### config.mk
export PLATFORM = ihp-sg13g2
export DESIGN_NAME = pc_sequencer
export DESIGN_NICKNAME = d
export VERILOG_FILES = /design/src/rtl/pc_seq_pkg.sv /design/src/rtl/next_pc_sel.sv /design/src/rtl/pc_sequencer.sv
export SDC_FILE = /design/constraint.sdc
export NUM_CORES = 1
export LEC_CHECK = 0
export BUFFER_PORTS_ARGS = -buffer_cell sg13g2_buf_2
export CORE_MARGIN = 24
export CORE_UTILIZATION = 53
export DETAILED_ROUTE_END_ITERATION = 7
export PLACE_DENSITY = 0.81
export REMOVE_ABC_BUFFERS = 1
export SETUP_SLACK_MARGIN = 0.3
export SYNTH_ARGS = -nofsm -noshare
export SYNTH_HDL_FRONTEND = slang
export SYNTH_HIERARCHICAL = 1
export SYNTH_SLANG_ARGS = --single-unit
### constraint.sdc
create_clock -name clk_i -period 2.3 [get_ports clk_i]
set_input_delay 0.46 -clock clk_i [delete_from_list [all_inputs] [get_ports clk_i]]
set_output_delay 0.46 -clock clk_i [all_outputs]
set_load 0.1 [all_outputs]
### src/rtl/pc_seq_pkg.sv
// Shared types and constants for the program-counter sequencer.
package pc_seq_pkg;

    localparam int XLEN = 32;
    localparam logic [XLEN-1:0] PC_STEP = 32'd4;

    // Sequencer control state.
    typedef enum logic [1:0] {
        BOOT  = 2'd0,
        RUN   = 2'd1,
        FLUSH = 2'd2
    } seq_state_e;

    // Source chosen for the next program counter.
    typedef enum logic [1:0] {
        SEL_SEQ    = 2'd0,
        SEL_BRANCH = 2'd1,
        SEL_JALR   = 2'd2,
        SEL_TRAP   = 2'd3
    } pc_sel_e;

endpackage

### src/rtl/next_pc_sel.sv
// Combinational next-PC priority select: jalr > branch/jal > sequential.
// Build option PC_MISALIGN_TRAP_EN: a redirect whose target has bit 1 set
// is diverted to TRAP_VEC and flagged on misalign_o.
module next_pc_sel
    import pc_seq_pkg::*;
#(
    parameter logic [XLEN-1:0] TRAP_VEC = 32'h0000_0100
) (
    input  logic            redir_en_i,
    input  logic            branch_taken_i,
    input  logic [XLEN-1:0] branch_target_i,
    input  logic            jalr_sig_i,
    input  logic [XLEN-1:0] alu_result_i,
    input  logic [XLEN-1:0] pc_plus4_i,
    output pc_sel_e         sel_o,
    output logic [XLEN-1:0] target_o,
    output logic            misalign_o
);

`ifndef PC_MISALIGN_TRAP_EN
    logic unused_trap_vec;
    assign unused_trap_vec = ^TRAP_VEC;
`endif

    // Pick the redirect source by priority; fall back to the sequential PC.
    always_comb begin
        sel_o      = SEL_SEQ;
        target_o   = pc_plus4_i;
        misalign_o = 1'b0;
        if (redir_en_i && jalr_sig_i) begin
            sel_o    = SEL_JALR;
            target_o = alu_result_i & ~32'h1;
        end else if (redir_en_i && branch_taken_i) begin
            sel_o    = SEL_BRANCH;
            target_o = branch_target_i;
        end
`ifdef PC_MISALIGN_TRAP_EN
        if (sel_o != SEL_SEQ && target_o[1]) begin
            sel_o      = SEL_TRAP;
            target_o   = TRAP_VEC;
            misalign_o = 1'b1;
        end
`endif
    end

endmodule

### src/rtl/pc_sequencer.sv
// Program-counter sequencer for the single-issue RV32I core.
// Owns the PC, issues fetch requests, handles branch/jalr redirects and
// holds flush_o high for FLUSH_CYCLES cycles after each redirect.
// Build option PC_MISALIGN_TRAP_EN enables the misaligned-target trap.
module pc_sequencer
    import pc_seq_pkg::*;
#(
    parameter logic [XLEN-1:0] RESET_PC     = 32'h0000_0000,
    parameter logic [XLEN-1:0] TRAP_VEC     = 32'h0000_0100,
    parameter int              FLUSH_CYCLES = 2
) (
    input  logic            clk_i,
    input  logic            rst_i,
    input  logic            stall_i,
    input  logic            imem_ready_i,
    input  logic            branch_taken_i,
    input  logic [XLEN-1:0] branch_target_i,
    input  logic            jalr_sig_i,
    input  logic [XLEN-1:0] alu_result_i,
    output logic [XLEN-1:0] pc_o,
    output logic [XLEN-1:0] pc_plus4_o,
    output logic            imem_req_o,
    output logic            flush_o,
    output logic            redirect_o,
    output logic            misalign_o
);

    localparam logic [2:0] FLUSH_LOAD = 3'(FLUSH_CYCLES);

    seq_state_e      state_q, state_d;
    logic [XLEN-1:0] pc_q, pc_d;
    logic [2:0]      cnt_q, cnt_d;
    logic            flush_q, flush_d;

    pc_sel_e         sel;
    logic [XLEN-1:0] target;
    logic            misalign;
    logic            redirect;
    logic            advance;

    assign pc_o       = pc_q;
    assign pc_plus4_o = pc_q + PC_STEP;
    assign imem_req_o = (state_q != BOOT);
    assign flush_o    = flush_q;
    assign redirect_o = redirect;
    assign misalign_o = misalign;

    // Redirects are ignored in BOOT because the pipeline is still empty.
    next_pc_sel #(
        .TRAP_VEC (TRAP_VEC)
    ) u_next_pc_sel (
        .redir_en_i      (imem_req_o),
        .branch_taken_i  (branch_taken_i),
        .branch_target_i (branch_target_i),
        .jalr_sig_i      (jalr_sig_i),
        .alu_result_i    (alu_result_i),
        .pc_plus4_i      (pc_plus4_o),
        .sel_o           (sel),
        .target_o        (target),
        .misalign_o      (misalign)
    );

    assign redirect = (sel != SEL_SEQ);
    assign advance  = imem_req_o && imem_ready_i && !stall_i;

    // Next-state, next-PC and flush-counter logic.
    always_comb begin
        state_d = state_q;
        pc_d    = pc_q;
        cnt_d   = cnt_q;
        flush_d = flush_q;

        if (redirect) begin
            pc_d = target;
        end else if (advance) begin
            pc_d = pc_plus4_o;
        end

        unique case (state_q)
            BOOT: begin
                state_d = RUN;
                cnt_d   = 3'd0;
                flush_d = 1'b0;
            end
            RUN: begin
                if (redirect) begin
                    state_d = FLUSH;
                    cnt_d   = FLUSH_LOAD;
                    flush_d = 1'b1;
                end
            end
            FLUSH: begin
                if (redirect) begin
                    cnt_d   = FLUSH_LOAD;
                    flush_d = 1'b1;
                end else if (cnt_q <= 3'd1) begin
                    state_d = RUN;
                    cnt_d   = 3'd0;
                    flush_d = 1'b0;
                end else begin
                    cnt_d = cnt_q - 3'd1;
                end
            end
            default: begin
                state_d = BOOT;
                cnt_d   = 3'd0;
                flush_d = 1'b0;
            end
        endcase
    end

    // State, PC and flush registers with synchronous reset.
    always_ff @(posedge clk_i) begin
        if (rst_i) begin
            state_q <= BOOT;
            pc_q    <= RESET_PC;
            cnt_q   <= 3'd0;
            flush_q <= 1'b0;
        end else begin
            state_q <= state_d;
            pc_q    <= pc_d;
            cnt_q   <= cnt_d;
            flush_q <= flush_d;
        end
    end

endmodule
### ihp-sg13g2_excerpts/config.mk
# Some lines of ihp-sg13g2/config.mk
# A value set with ?= is a default, which the design's own settings replace.
export DONT_USE_CELLS += \
sg13g2_lgcp_1 \
sg13g2_sighold \
sg13g2_slgcp_1 \
sg13g2_dfrbp_2
export IO_PLACER_V ?= Metal2
export IO_PLACER_H ?= Metal3
export MIN_ROUTING_LAYER    ?= Metal2
export MAX_ROUTING_LAYER    ?= Metal5
### ihp-sg13g2_excerpts/tech.lef
# Some lines of ihp-sg13g2/lef/sg13g2_tech.lef
LAYER Metal1
  TYPE ROUTING ;
  DIRECTION HORIZONTAL ;
  PITCH 0.42 ;
  WIDTH 0.16 ;
END Metal1
LAYER Metal2
  TYPE ROUTING ;
  DIRECTION VERTICAL ;
  PITCH 0.48 ;
  WIDTH 0.20 ;
END Metal2
LAYER Metal3
  TYPE ROUTING ;
  DIRECTION HORIZONTAL ;
  PITCH 0.42 ;
  WIDTH 0.20 ;
END Metal3
LAYER Metal4
  TYPE ROUTING ;
  DIRECTION VERTICAL ;
  PITCH 0.48 ;
  WIDTH 0.20 ;
END Metal4
LAYER Metal5
  TYPE ROUTING ;
  DIRECTION HORIZONTAL ;
  PITCH 0.42 ;
  WIDTH 0.20 ;
END Metal5
# Some lines of ihp-sg13g2/lef/sg13g2_stdcell.lef
SITE CoreSite
  CLASS CORE ;
  SIZE 0.48 BY 3.78 ;
END CoreSite
### ihp-sg13g2_excerpts/setRC.tcl
# Some lines of ihp-sg13g2/setRC.tcl
# kohm/um and pF/um, for estimates until the routed wires are extracted.
set_layer_rc -layer Metal2 -resistance 2.53519E-03 -capacitance 1.69121E-04
set_layer_rc -layer Metal3 -resistance 1.54329E-03 -capacitance 1.82832E-04
set_layer_rc -layer Metal4 -resistance 6.31424E-04 -capacitance 1.66454E-04
set_layer_rc -layer Metal5 -resistance 6.84051E-04 -capacitance 8.57431E-05
set_wire_rc -signal -resistance 2.07259E-03 -capacitance 1.73072E-04
set_wire_rc -clock -resistance 2.48603E-03 -capacitance 1.44812E-04
### ihp-sg13g2_excerpts/cells.lib
/* An excerpt, not the whole library; the values are those that the flow read. Cells: for some kinds
   of gate, the type with the most total area after synthesis of run 1. Some cells of the worst
   setup path after synthesis of run 1 are included. Some of that path's arcs have their delay
   table, with only the index points near the path's slews and loads. Where several tables fit an
   arc's edges, the slowest sets its delay; tables that set no delay on this path are left out.
   Other cells, attributes and tables are omitted. */
/* ihp-sg13g2/lib/sg13g2_stdcell_typ_1p20V_25C.lib */
library (sg13g2_stdcell_typ_1p20V_25C) {
  delay_model : table_lookup;
  capacitive_load_unit (1,pf);
  leakage_power_unit : "1pW";
  time_unit : "1ns";
  voltage_unit : "1V";
  input_threshold_pct_fall : 50;
  input_threshold_pct_rise : 50;
  nom_temperature : 25;
  nom_voltage : 1.2;
  output_threshold_pct_fall : 50;
  output_threshold_pct_rise : 50;
  slew_lower_threshold_pct_fall : 20;
  slew_lower_threshold_pct_rise : 20;
  slew_upper_threshold_pct_fall : 80;
  slew_upper_threshold_pct_rise : 80;
  operating_conditions (sg13g2_stdcell_typ_1p20V_25C) {
    process : 1;
    temperature : 25;
    voltage : 1.2;
  }
  lu_table_template (TIMING_DELAY_7x7ds1) {
    variable_1 : input_net_transition;
    variable_2 : total_output_net_capacitance;
  }
  cell (sg13g2_a221oi_1) {
    area : 14.5152;
    cell_leakage_power : 157.856;
    pin (Y) {
      direction : "output";
      function : "!((A1*A2)+(B1*B2)+C1)";
      timing () {
        related_pin : "A1";
        timing_sense : negative_unate;
        timing_type : combinational;
        when : "(A2 * B1 * !B2 * !C1)";
        cell_rise (TIMING_DELAY_7x7ds1) {
          index_1 ("0.0186, 0.0966, 0.174");
          index_2 ("0.001, 0.0234");
          values ( \
            "0.10679, 0.30735", \
            "0.135137, 0.3378", \
            "0.154811, 0.360753" \
          );
        }
      }
    }
    pin (A1) {
      direction : "input";
      capacitance : 0.00296655;
    }
    pin (A2) {
      direction : "input";
      capacitance : 0.00300247;
    }
    pin (B1) {
      direction : "input";
      capacitance : 0.00292453;
    }
    pin (B2) {
      direction : "input";
      capacitance : 0.00302059;
    }
    pin (C1) {
      direction : "input";
      capacitance : 0.0028559;
    }
  }
  cell (sg13g2_and2_2) {
    area : 10.8864;
    pin (X) {
      direction : "output";
      function : "(A*B)";
      timing () {
        related_pin : "B";
        timing_sense : positive_unate;
        timing_type : combinational;
        cell_rise (TIMING_DELAY_7x7ds1) {
          index_1 ("0.0966, 0.174, 0.3294");
          index_2 ("0.001, 0.0468");
          values ( \
            "0.119986, 0.198528", \
            "0.144608, 0.224905", \
            "0.181627, 0.265615" \
          );
        }
      }
    }
    pin (A) {
      direction : "input";
      capacitance : 0.00253864;
    }
    pin (B) {
      direction : "input";
      capacitance : 0.00255322;
    }
  }
  cell (sg13g2_dfrbpq_1) {
    area : 48.9888;
    cell_leakage_power : 510.516;
    pin (Q) {
      direction : "output";
      function : "IQ";
      timing () {
        related_pin : "CLK";
        timing_sense : non_unate;
        timing_type : rising_edge;
        cell_rise (TIMING_DELAY_7x7ds1) {
          index_1 ("0.0186, 0.0966, 0.174");
          index_2 ("0.108, 0.18, 0.3");
          values ( \
            "0.456284, 0.655461, 0.98727", \
            "0.494267, 0.693571, 1.02603", \
            "0.519756, 0.718981, 1.05283" \
          );
        }
      }
    }
    pin (CLK) {
      direction : "input";
      capacitance : 0.00276968;
    }
    pin (D) {
      direction : "input";
      capacitance : 0.00141962;
    }
    pin (RESET_B) {
      direction : "input";
      capacitance : 0.00508666;
    }
    ff (IQ,IQN) {
      clear : "RESET_B'";
      clocked_on : "CLK";
      next_state : "D";
    }
  }
  cell (sg13g2_inv_1) {
    area : 5.4432;
    pin (Y) {
      direction : "output";
      function : "!(A)";
      timing () {
        related_pin : "A";
        timing_sense : negative_unate;
        timing_type : combinational;
        cell_fall (TIMING_DELAY_7x7ds1) {
          index_1 ("0.3294, 0.6408, 1.263");
          index_2 ("0.001, 0.0234");
          values ( \
            "0.0639681, 0.20284", \
            "0.0825663, 0.278092", \
            "0.10692, 0.382434" \
          );
        }
      }
    }
    pin (A) {
      direction : "input";
      capacitance : 0.00286745;
    }
  }
  cell (sg13g2_nand3_1) {
    area : 9.072;
    pin (Y) {
      direction : "output";
      function : "!(A*B*C)";
      timing () {
        related_pin : "C";
        timing_sense : negative_unate;
        timing_type : combinational;
        cell_fall (TIMING_DELAY_7x7ds1) {
          index_1 ("0.0186, 0.0966");
          index_2 ("0.001, 0.0234");
          values ( \
            "0.0571511, 0.192513", \
            "0.0828929, 0.223763" \
          );
        }
      }
    }
    pin (A) {
      direction : "input";
      capacitance : 0.00287977;
    }
    pin (B) {
      direction : "input";
      capacitance : 0.00300949;
    }
    pin (C) {
      direction : "input";
      capacitance : 0.00297917;
    }
  }
  cell (sg13g2_nor2_1) {
    area : 7.2576;
    cell_leakage_power : 82.9235;
    pin (Y) {
      direction : "output";
      function : "!(A+B)";
    }
    pin (A) {
      direction : "input";
      capacitance : 0.00304068;
    }
    pin (B) {
      direction : "input";
      capacitance : 0.00291906;
    }
  }
  cell (sg13g2_nor4_1) {
    area : 10.8864;
    pin (Y) {
      direction : "output";
      function : "!(A+B+C+D)";
      timing () {
        related_pin : "B";
        timing_sense : negative_unate;
        timing_type : combinational;
        cell_rise (TIMING_DELAY_7x7ds1) {
          index_1 ("0.0186, 0.0966");
          index_2 ("0.001, 0.0234, 0.039");
          values ( \
            "0.110973, 0.377816, 0.561058", \
            "0.136035, 0.404107, 0.587948" \
          );
        }
      }
    }
    pin (A) {
      direction : "input";
      capacitance : 0.00298675;
    }
    pin (B) {
      direction : "input";
      capacitance : 0.003003;
    }
    pin (C) {
      direction : "input";
      capacitance : 0.00297233;
    }
    pin (D) {
      direction : "input";
      capacitance : 0.00283259;
    }
  }
  cell (sg13g2_xnor2_1) {
    area : 14.5152;
    cell_leakage_power : 194.767;
    pin (Y) {
      direction : "output";
      function : "!(A^B)";
      timing () {
        related_pin : "B";
        timing_sense : non_unate;
        timing_type : combinational;
        cell_rise (TIMING_DELAY_7x7ds1) {
          index_1 ("0.0966, 0.174");
          index_2 ("0.0648, 0.108, 0.18");
          values ( \
            "0.455278, 0.70431, 1.11826", \
            "0.490536, 0.739384, 1.15429" \
          );
        }
      }
    }
    pin (A) {
      direction : "input";
      capacitance : 0.00562179;
    }
    pin (B) {
      direction : "input";
      capacitance : 0.00508831;
    }
  }
}
# Use of the excerpt's cells after synthesis of run 1
synth_cells_by_type:
  columns: ["cell_type", "n", "total_area_um2"]
  rows:
  - ["dfrbpq_1", 38, 1861.6]
  - ["nor2_1", 95, 689.5]
  - ["a221oi_1", 32, 464.5]
  - ["xnor2_1", 29, 420.9]
  - ["inv_1", 44, 239.5]
  - ["nand3_1", 25, 226.8]
  - ["nor4_1", 5, 54.4]
  - ["and2_2", 1, 10.9]
  - ["types not in the excerpt (26)", 201, 2108.3]
  - ["all cells", 470, 6076.4]

# Worst setup path after synthesis of run 1, arc by arc
# OpenSTA, ideal clock, no wires.
synth_launch:
  kind: "register to register"
  launch_clock_arrival_ns: 0.0000
synth_arcs:
  columns: ["cell_type", "arc", "edge_in_out", "input_slew_ns", "load_pF", "arc_delay_ns", "t_out_ns"]
  rows:
  - ["dfrbpq_1", "CLK to Q", "rise to rise", 0.0000, 0.1264, 0.4981, 0.4981]
  - ["nand4_1", "B to Y", "rise to fall", 0.5163, 0.0221, 0.4064, 0.9045]
  - ["nor4_2", "C to Y", "fall to rise", 0.3283, 0.0232, 0.3049, 1.2094]
  - ["and2_2", "B to X", "rise to rise", 0.2787, 0.0155, 0.1957, 1.4051]
  - ["nand3_1", "C to Y", "rise to fall", 0.0557, 0.0051, 0.0944, 1.4996]
  - ["xnor2_1", "B to Y", "fall to rise", 0.1363, 0.1029, 0.6930, 2.1926]
  - ["inv_1", "A to Y", "rise to fall", 0.8737, 0.0030, 0.1117, 2.3043]
  - ["a221oi_1", "A1 to Y", "fall to rise", 0.1108, 0.0030, 0.1570, 2.4614]
  - ["nor2_1", "A to Y", "rise to fall", 0.1078, 0.0030, 0.0603, 2.5217]
  - ["nor4_1", "B to Y", "fall to rise", 0.0376, 0.0014, 0.1220, 2.6436]
synth_capture:
  arrival_ns: 2.6436
  required_ns: 2.1598
  setup_slack_ns: -0.4839

==> results.tsv, run 1 <==
stage	metric	value	unit
worst_setup_path	critPathSlowestCell	nand4_1	
cells_and_area	nets	786	
clock_network	cts_max_level	3	
yosys	ys.flop_type	dfrbpq_1	
worst_setup_path	end_kind	primary output	
yosys	postSynthAreaPerCell	12.93	µm²
placed_design	portBuffers	135	
placed_design	dp.final_hpwl	14030	µm
worst_setup_path	crit_type	register to primary output	
floorplan	die-area	24050	µm²
placed_design	dp.cells	659	
min_path	hp-class	register to register	
floorplan	io_pins	138	
sta	tns	0	ns
cells_and_area	final_cells	716	
grt	grt_pass1_wl	26720	µm
sta	fin_skew	0.004022	ns
route	wl_per_cell	25.35	µm
job	drv_cap	0	
floorplan	row_count	27	
worst_setup_path	path_cells	nand4_1, nor3_2, nand4_1, buf_2, buf_2, nor2_2, xor2_1, buf_2, buf_16	
worst_setup_path	cp.required	1.84	ns
grt	grt.overflow.total	0	
sta	fmax	469.6	MHz
sta	rsz0062_at_grt	true	
cells_and_area	multiInputGateArea	3651	µm²
cells_and_area	drive_gt1_frac	0.2793	
yosys	synthCells	470	
yosys	synth-seq-cells	38	
placed_design	post_dp_cell_area	7766	µm²
yosys	yosys_warnings	4	
route	vias	4162	
clock_network	clock-sinks	38	
yosys	synth_cell_type_count	34	
worst_setup_path	critPathMaxFanout	4	
clock_network	clockBufferDepth	2	
power_and_ir_drop	leakagePower	210.2	nW
clock_network	cts_buffers	9	
cells_and_area	final_util	0.7828	
power_and_ir_drop	vdd_drop_max	4.523	mV
route	vias_per_cell	5.813	
cells_and_area	fillers	486	
sta	hold_violations	0	
worst_setup_path	crit_arrival	1.67	ns
grt	grt_pass1_vias	3998	
worst_setup_path	crit_path_frequent_cell	buf_2	
cells_and_area	final_common_cell	buf_2	
worst_setup_path	cp-start-kind	register	
sta	setup_viol	0	
sta	maxSlewViolCount	0	
clock_network	clk_pin_slew	0.04	ns
route	drc	0	
route	routed_wirelength	18150	µm
route	antenna_left	0	
status	status	finished clean	
sta	setup_ws	0.1707	ns
grt	grt_max_degree	9	
grt	grt_use_total	0.09801	
sta	slew_headroom	0.8179	
route	first_pass_iters	5	
worst_setup_path	max_stage_delay	0.26	ns
floorplan	fp.coreArea	10920	µm²
yosys	ys_seq_area_frac	0.3064	
yosys	synthesis.area	6076	µm²
sta	period_minus_slack	2.129	ns
route	drt_iter0_markers	313	
sta	tightestPinTransition	0.4567	ns
power_and_ir_drop	p_per_area	287.0	nW/µm²
grt	antenna_found_initial	0	
floorplan	tap_cells	0	
placed_design	pre_cts_slack	0.2287	ns
cells_and_area	final_area	8551	µm²
sta	min_period_over_period	0.9258	
floorplan	die_h	155.1	µm
sta	drv_fanout	0	
clock_network	cts_tree	built	
clock_network	root_buffer	buf_4	
floorplan	start_util	0.5562	
cells_and_area	area_delta_synth_final	40.73	%
cells_and_area	antenna_cells	0	
floorplan	die_width	155.1	µm
cells_and_area	mostFrequentLayoutCells	buf_2, nor2_1, buf_1	
clock_network	clk_latency	0.22	ns
clock_network	cts_hold_buffers	0	
placed_design	place_congestion	0.5615	
cells_and_area	seq_area	1896	µm²
## worst max-delay path, delay by kind of cell (launching register included)
kind	cells	cell delay, ns
xor+xnor	1	0.10
buf+inv	4	0.44
flops	1	0.23
simple gates	4	0.68
## cell families after synthesis
family	synth area share
buf+inv	0.09884
compound gates	0.1690
xor+xnor	0.1290
simple gates	0.2944
other cells	0.002389
flops	0.3064
## state kept, by name, summed over array words and instances (netlist names)
signal,cells
cnt_q,3
pc_o,32
flush_o,1
state_q,2
## cells in the mapped netlist, types with 6 or more instances
cell type | number | share of area
nand3_1 | 25 | 0.037
nor3_1 | 16 | 0.024
o21ai_1 | 28 | 0.042
buf_1 | 17 | 0.020
inv_1 | 44 | 0.039
a221oi_1 | 32 | 0.076
nor2_1 | 95 | 0.11
xnor2_1 | 29 | 0.069
buf_8 | 6 | 0.023
dfrbpq_1 | 38 | 0.31
nand2_1 | 27 | 0.032
xor2_1 | 25 | 0.060
nand4_1 | 15 | 0.027
a21oi_1 | 30 | 0.045
## final timing paths
path | from | endpoint | slack (ns) | cells after the start
worst max-delay path | pc_o[26] | pc_plus4_o[29] | 0.17 | 9
worst min-delay path | cnt_q[2] | cnt_q[2] | 0.32 | 1
worst max register to register | pc_o[26] | pc_o[30] | 0.18 | 15
worst min register to register | cnt_q[2] | cnt_q[2] | 0.32 | 1
## stage by stage
| stage | hold WS [ns] | total power, mW |
|---|---|---|
| after floorplan | 0.2824 | 1.780 |
| after global placement | 0.3025 | 2.059 |
| after detailed placement | 0.2999 | 2.074 |
| after CTS | 0.3135 | 2.402 |
| after global routing | 0.3364 | 2.557 |
| final | 0.3170 | 2.455 |
## timing repair
action                                  CTS  global route
endpoints found under the setup margin   22            25
setup buffers                            20            26
resized for setup                        24            44
pin swaps                                 9            21
## where the power goes
group          switching (mW)  internal [mW]  total [mW]
clock network           0.153          0.146       0.299
logic                   0.784          0.326        1.11
registers              0.0519          0.993        1.05
total                   0.989           1.47        2.45
## per-layer routing
metal	wire length, µm	track usage	vias to the layer above
Metal5	21	0	-
Metal1	-	-	2088
Metal4	797	0.003043	2
Metal3	7685	0.1473	164
Metal2	9644	0.2543	1908
## area by class of cell
cell class | count | share of cell area
Multi-Input combinational cell | 354 | 0.4269
Tie cell | 39 | 0.03310
Clock buffer | 9 | 0.01528
Clock inverter | 2 | 0.001273
Timing Repair Buffer | 229 | 0.2726
Sequential cell | 38 | 0.2217
Inverter | 45 | 0.02907
Note: power is estimated with default switching activity, not from simulation.
==> run 2: changes to the inputs <==
CORE_MARGIN = 22   (was 24)
CORE_UTILIZATION = 25   (was 53)
PLACE_DENSITY = 0.43   (was 0.81)
==> run 2 against run 1 <==
Register-to-register slack better by 0.35 ns. Clock power grew 62%. Non-clock buffer count grew 6. Sequential share of layout area fell by 0.94 points. Die area rose by 66%. Critical path type unchanged. Fmax up 8.6%. Global-route usage shrank 3.2 points.
==> results.tsv, run 2 (synthesis results as in run 1) <==
stage	metric	value	unit	change
cells_and_area	final_common_cell	buf_2		
worst_setup_path	crit_type	register to primary output		
clock_network	cts_hold_buffers	0		unchanged
worst_setup_path	crit_arrival	1.50	ns	-0.17 ns
route	vias_per_cell	5.449		-6.3%
sta	drv_fanout	0		unchanged
floorplan	die-area	39960	µm²	+66%
clock_network	cts_buffers	9		unchanged
grt	grt_pass1_wl	29300	µm	+9.7%
clock_network	clock-sinks	38		unchanged
route	antenna_left	0		unchanged
route	vias	3934		-5.5%
min_path	hp-start	cnt_q[2]		
status	status	finished clean		
grt	grt_use_total	0.06565		-0.03237
cells_and_area	final_area	8860	µm²	+3.6%
placed_design	place_congestion	0.5342		-4.9%
cells_and_area	fillers	1657		+240%
floorplan	start_util	0.2521		-0.3041
sta	setup_viol	0		unchanged
clock_network	clockBufferDepth	2		unchanged
sta	fin_skew	0.004521	ns	+0.0004994 ns
placed_design	dp.final_hpwl	16040	µm	+14%
cells_and_area	drive_gt1_frac	0.2729		-0.006476
placed_design	dp.cells	661		+0.30%
worst_setup_path	critPathMaxFanout	6		+2
cells_and_area	multiInputGateArea	3651	µm²	unchanged
sta	setup_ws	0.3386	ns	+0.1679 ns
worst_setup_path	regToRegStartpoint	pc_o[15]		
sta	slew_headroom	0.8509		+0.03305
floorplan	io_pins	138		unchanged
cells_and_area	nets	792		+0.76%
worst_setup_path	cp-start-kind	register		
worst_setup_path	cp.required	1.84	ns	about the same
floorplan	row_count	41		+52%
grt	grt_max_degree	9		unchanged
route	routed_wirelength	19790	µm	+9.0%
floorplan	fp.coreArea	24100	µm²	+120%
sta	rsz0062_at_grt	true		
min_path	hp-class	register to register		
clock_network	root_buffer	buf_8		
sta	tightestPinTransition	0.3738	ns	-0.08287 ns
cells_and_area	final_cells	722		+0.84%
floorplan	die_h	199.9	µm	+29%
worst_setup_path	cp-startpoint	pc_o[15]		
route	drc	0		unchanged
sta	hold_violations	0		unchanged
grt	grt_pass1_vias	4084		+2.2%
grt	grt.overflow.total	0		unchanged
floorplan	die_width	199.9	µm	+29%
power_and_ir_drop	p_per_area	301.4	nW/µm²	+5.0%
worst_setup_path	reg2reg_setup_slack	0.53	ns	+0.35 ns
power_and_ir_drop	power.total	2.670	mW	+8.8%
sta	tns	0	ns	unchanged
cells_and_area	area_delta_synth_final	45.80	%	
placed_design	post_dp_cell_area	8070	µm²	+3.9%
sta	fmax	509.8	MHz	+8.6%
power_and_ir_drop	vdd_drop_max	3.484	mV	-23%
clock_network	cts_max_level	3		unchanged
cells_and_area	antenna_cells	0		unchanged
route	drt_iter0_markers	185		-41%
cells_and_area	mostFrequentLayoutCells	buf_2, nor2_1, buf_1		
placed_design	portBuffers	135		unchanged
power_and_ir_drop	leakagePower	989.4	nW	+370%
job	drv_cap	0		unchanged
grt	antenna_found_initial	0		unchanged
clock_network	clk_pin_slew	0.03	ns	about the same
sta	period_minus_slack	1.961	ns	-0.1679 ns
clock_network	clk_latency	0.17	ns	-0.05 ns
route	first_pass_iters	5		unchanged
route	wl_per_cell	27.41	µm	+8.1%
cells_and_area	seq_area	1882	µm²	-0.77%
floorplan	tap_cells	0		unchanged
cells_and_area	largest_reg_flops	32		unchanged
sta	maxSlewViolCount	0		unchanged
placed_design	pre_cts_slack	0.2251	ns	-0.003591 ns
worst_setup_path	end_kind	primary output		
sta	min_period_over_period	0.8528		-0.07300
clock_network	cts_tree	built		
[run 2: power by group]
part           internal, mW  switching (mW)
clock                 0.290           0.193
combinational         0.356           0.782
sequential            0.992          0.0564
[run 2: what timing repair did]
action | CTS | global route
gates resized for setup | 14 | 26
setup buffers | 17 | 33
setup endpoints to repair | 23 | 23
hold endpoints to repair | 0 | 0
pin swaps | 11 | 18
[run 2: final cells by class]
type / instances / area share
sequential: 38 / 0.2124
clock buffer: 9 / 0.02396
tie: 39 / 0.03195
clock inverter: 2 / 0.001229
inverter: 45 / 0.02785
multi-input combinational: 354 / 0.4120
timing repair buffer: 235 / 0.2906
[run 2: through the flow]
step	hold slack, ns	utilization
after floorplan	0.2824	-
after global placement	0.3069	0.3348
after detailed placement	0.3078	0.3348
after CTS	0.3181	0.3527
after global routing	0.3371	0.3676
final	0.3204	0.3676
[run 2: worst paths after layout]
kind	end	cells past startpoint
setup / recovery	pc_plus4_o[21]	8
hold / removal	cnt_q[2]	1
setup reg to reg	pc_o[26]	11
hold reg to reg	cnt_q[2]	1
[run 2: worst max-delay path, stage by stage, from the launching register on]
cell,delay [ns]
dfrbpq_2,0.22
nand3_1,0.18
buf_2,0.14
nor4_2,0.17
and2_2,0.19
nand3_1,0.11
xnor2_1,0.12
buf_2,0.11
buf_16,0.09
[run 2: metal layers]
metal | global-route usage | wire, µm | vias to the layer above
Metal5 | 0 | 0 | -
Metal3 | 0.1102 | 8953 | 62
Metal4 | 0.001015 | 264 | 0
Metal1 | - | - | 2108
Metal2 | 0.1565 | 10570 | 1764
==> run 3: changes to the inputs <==
RECOVER_POWER = 25   (was default)
==> run 3 against run 2 <==
Register-to-register slack about the same. Critical endpoint unchanged. Routed wire length hardly changed. Setup slack improved by 0.029 ns. Non-clock buffer count unchanged. Global-route usage is the same. Critical path type unchanged. Combinational power about the same. Highest routed layer unchanged. Flip-flop and latch count unchanged. Sequential power hardly changed. Total power is 0.45% lower. Clock skew about the same. First-iteration DRC count down 5.9%. Largest power group unchanged. Utilization fell by 0.20 points.
==> results.tsv, run 3 (synthesis results as in run 1) <==
stage	metric	value	unit	change
status	status	finished clean		
worst_setup_path	regToRegStartpoint	pc_o[8]		
floorplan	start_util	0.2521		unchanged
grt	grt_use_total	0.06565		unchanged
route	antenna_left	0		unchanged
worst_setup_path	crit_arrival	1.47	ns	-0.03 ns
route	routed_wirelength	19790	µm	about the same
floorplan	row_count	41		unchanged
worst_setup_path	critPathSlowestCell	dfrbpq_2		
cells_and_area	final_cells	722		unchanged
cells_and_area	nets	792		unchanged
power_and_ir_drop	p_per_area	301.6	nW/µm²	about the same
clock_network	cts_max_level	3		unchanged
floorplan	fp.coreArea	24100	µm²	unchanged
clock_network	clk_pin_slew	0.03	ns	about the same
worst_setup_path	end_kind	primary output		
worst_setup_path	reg2reg_setup_slack	0.54	ns	about the same
sta	period_minus_slack	1.932	ns	-0.02923 ns
floorplan	die_h	199.9	µm	unchanged
sta	drv_fanout	0		unchanged
sta	rsz0062_at_grt	true		
floorplan	tap_cells	0		unchanged
power_and_ir_drop	leakagePower	988.8	nW	about the same
worst_setup_path	cp_num_buf_inv	3		unchanged
cells_and_area	drive_gt1_frac	0.2368		-0.03601
min_path	hp-start	pc_o[1]		
placed_design	portBuffers	135		unchanged
cells_and_area	largest_reg_flops	32		unchanged
grt	grt_pass1_vias	4084		unchanged
sta	maxSlewViolCount	0		unchanged
grt	grt.overflow.total	0		unchanged
clock_network	clock-sinks	38		unchanged
placed_design	dp.cells	661		unchanged
cells_and_area	final_common_cell	buf_2		
sta	fin_skew	0.004175	ns	-0.0003460 ns
worst_setup_path	critPathMaxFanout	6		unchanged
route	first_pass_iters	4		-1
route	wl_metal2	10530	µm	-0.38%
route	vias	3937		+0.076%
sta	slew_headroom	0.8224		-0.02852
clock_network	cts_tree	built		
job	drv_cap	0		unchanged
placed_design	dp.final_hpwl	16040	µm	unchanged
worst_setup_path	max_stage_delay	0.22	ns	about the same
clock_network	cts_hold_buffers	0		unchanged
placed_design	place_congestion	0.5342		unchanged
worst_setup_path	r2r_cells	11		unchanged
power_and_ir_drop	power.total	2.658	mW	-0.45%
worst_setup_path	cp-start-kind	register		
min_path	whs_path_depth	2		+1
power_and_ir_drop	vdd_drop_max	3.514	mV	+0.87%
worst_setup_path	r2r-end	pc_o[27]		
grt	grt_pass1_wl	29300	µm	unchanged
min_path	hp-class	register to register		
route	drc	0		unchanged
min_path	hold_end	pc_o[1]		
clock_network	root_buffer	buf_8		
sta	setup_viol	0		unchanged
floorplan	die-area	39960	µm²	unchanged
worst_setup_path	crit_type	register to primary output		
clock_network	cts_buffers	9		unchanged
clock_network	clockBufferDepth	2		unchanged
route	wl_metal4	265	µm	+0.38%
sta	tightestPinTransition	0.4453	ns	+0.07151 ns
sta	min_period_over_period	0.8401		-0.01271
floorplan	io_pins	138		unchanged
worst_setup_path	cp.depth	8		unchanged
route	vias_per_cell	5.453		about the same
grt	antenna_found_initial	0		unchanged
route	wl_per_cell	27.41	µm	about the same
cells_and_area	mostFrequentLayoutCells	buf_2, buf_1, nor2_1		
cells_and_area	final_area	8813	µm²	-0.53%
sta	fmax	517.5	MHz	+1.5%
route	drt_iter0_markers	174		-5.9%
cells_and_area	antenna_cells	0		unchanged
floorplan	die_width	199.9	µm	unchanged
clock_network	clk_latency	0.17	ns	about the same
placed_design	post_dp_cell_area	8070	µm²	unchanged
cells_and_area	area_delta_synth_final	45.03	%	
worst_setup_path	path_cells	nand3_1, buf_2, nor4_2, and2_2, nand3_1, xnor2_1, buf_2, buf_16		
worst_setup_path	cp_top_family	simple AND/OR/NAND/NOR gates		
grt	grt_max_degree	9		unchanged
worst_setup_path	cp.required	1.84	ns	about the same
sta	hold_violations	0		unchanged
route	wl_metal3	8995	µm	+0.47%
[run 3: cell types whose count changed in the layout (fill, tap and decap cells not counted)]
cell,before,now
buf_1,78,104
buf_2,131,105
[run 3: worst register-to-register path, stage by stage (launching register included)]
cell and delay [ns]:
dfrbpq_1 0.23, nand3_1 0.14, buf_4 0.12, nor3_2 0.12
buf_2 0.13, buf_8 0.08, and3_1 0.13, xor2_1 0.18
inv_1 0.07, a221oi_1 0.24, a21oi_1 0.12, a22oi_1 0.08
[run 3: metrics by stage]
stage | setup slack (ns) | setup TNS, ns | utilization | hold slack [ns]
CTS | 0.3050 | 0 | 0.3527 | 0.3181
floorplan | -1.619 | -42.12 | - | 0.2824
detailed placement | 0.2251 | 0 | 0.3348 | 0.3078
global route | 0.2228 | 0 | 0.3656 | 0.3371
global placement | 0.2582 | 0 | 0.3348 | 0.3069
finish | 0.3678 | 0 | 0.3656 | 0.3184
[run 3: how the worst max path moves through the flow]
stage,startpoint,to
floorplan,state_q[0],pc_o[15]
global placement,pc_o[10],pc_plus4_o[29]
detailed placement,pc_o[10],pc_plus4_o[31]
CTS,pc_o[15],pc_plus4_o[30]
global route,pc_o[12],pc_plus4_o[21]
finish,pc_o[15],pc_plus4_o[21]
[run 3: metal layers]
metal	part of all wire	track usage	up-vias
Metal1	-	-	2110
Metal2	0.53	0.1565	1771
Metal3	0.45	0.1102	56
Metal4	0.013	0.001015	0
Metal5	0	0	-
[run 3: cell type report]
cell class                 instances  area [µm²]
fill                            1668       15290
multi-input combinational        354        3651
timing repair buffer             235        2527
sequential                        38        1882
tie                               39       283.0
inverter                          45       246.8
clock buffer                       9       212.3
clock inverter                     2       10.89
[run 3: power by group]
group	switching, mW	internal [mW]
Clock	0.193	0.290
Combinational	0.782	0.345
Sequential	0.0555	0.992
Total	1.03	1.63
[run 3: repair_timing]
item,CTS,global route
gates resized for setup,14,26
endpoints found under the setup margin,23,23
setup buffers,17,33
hold endpoints to repair,0,0
pin swaps,11,18
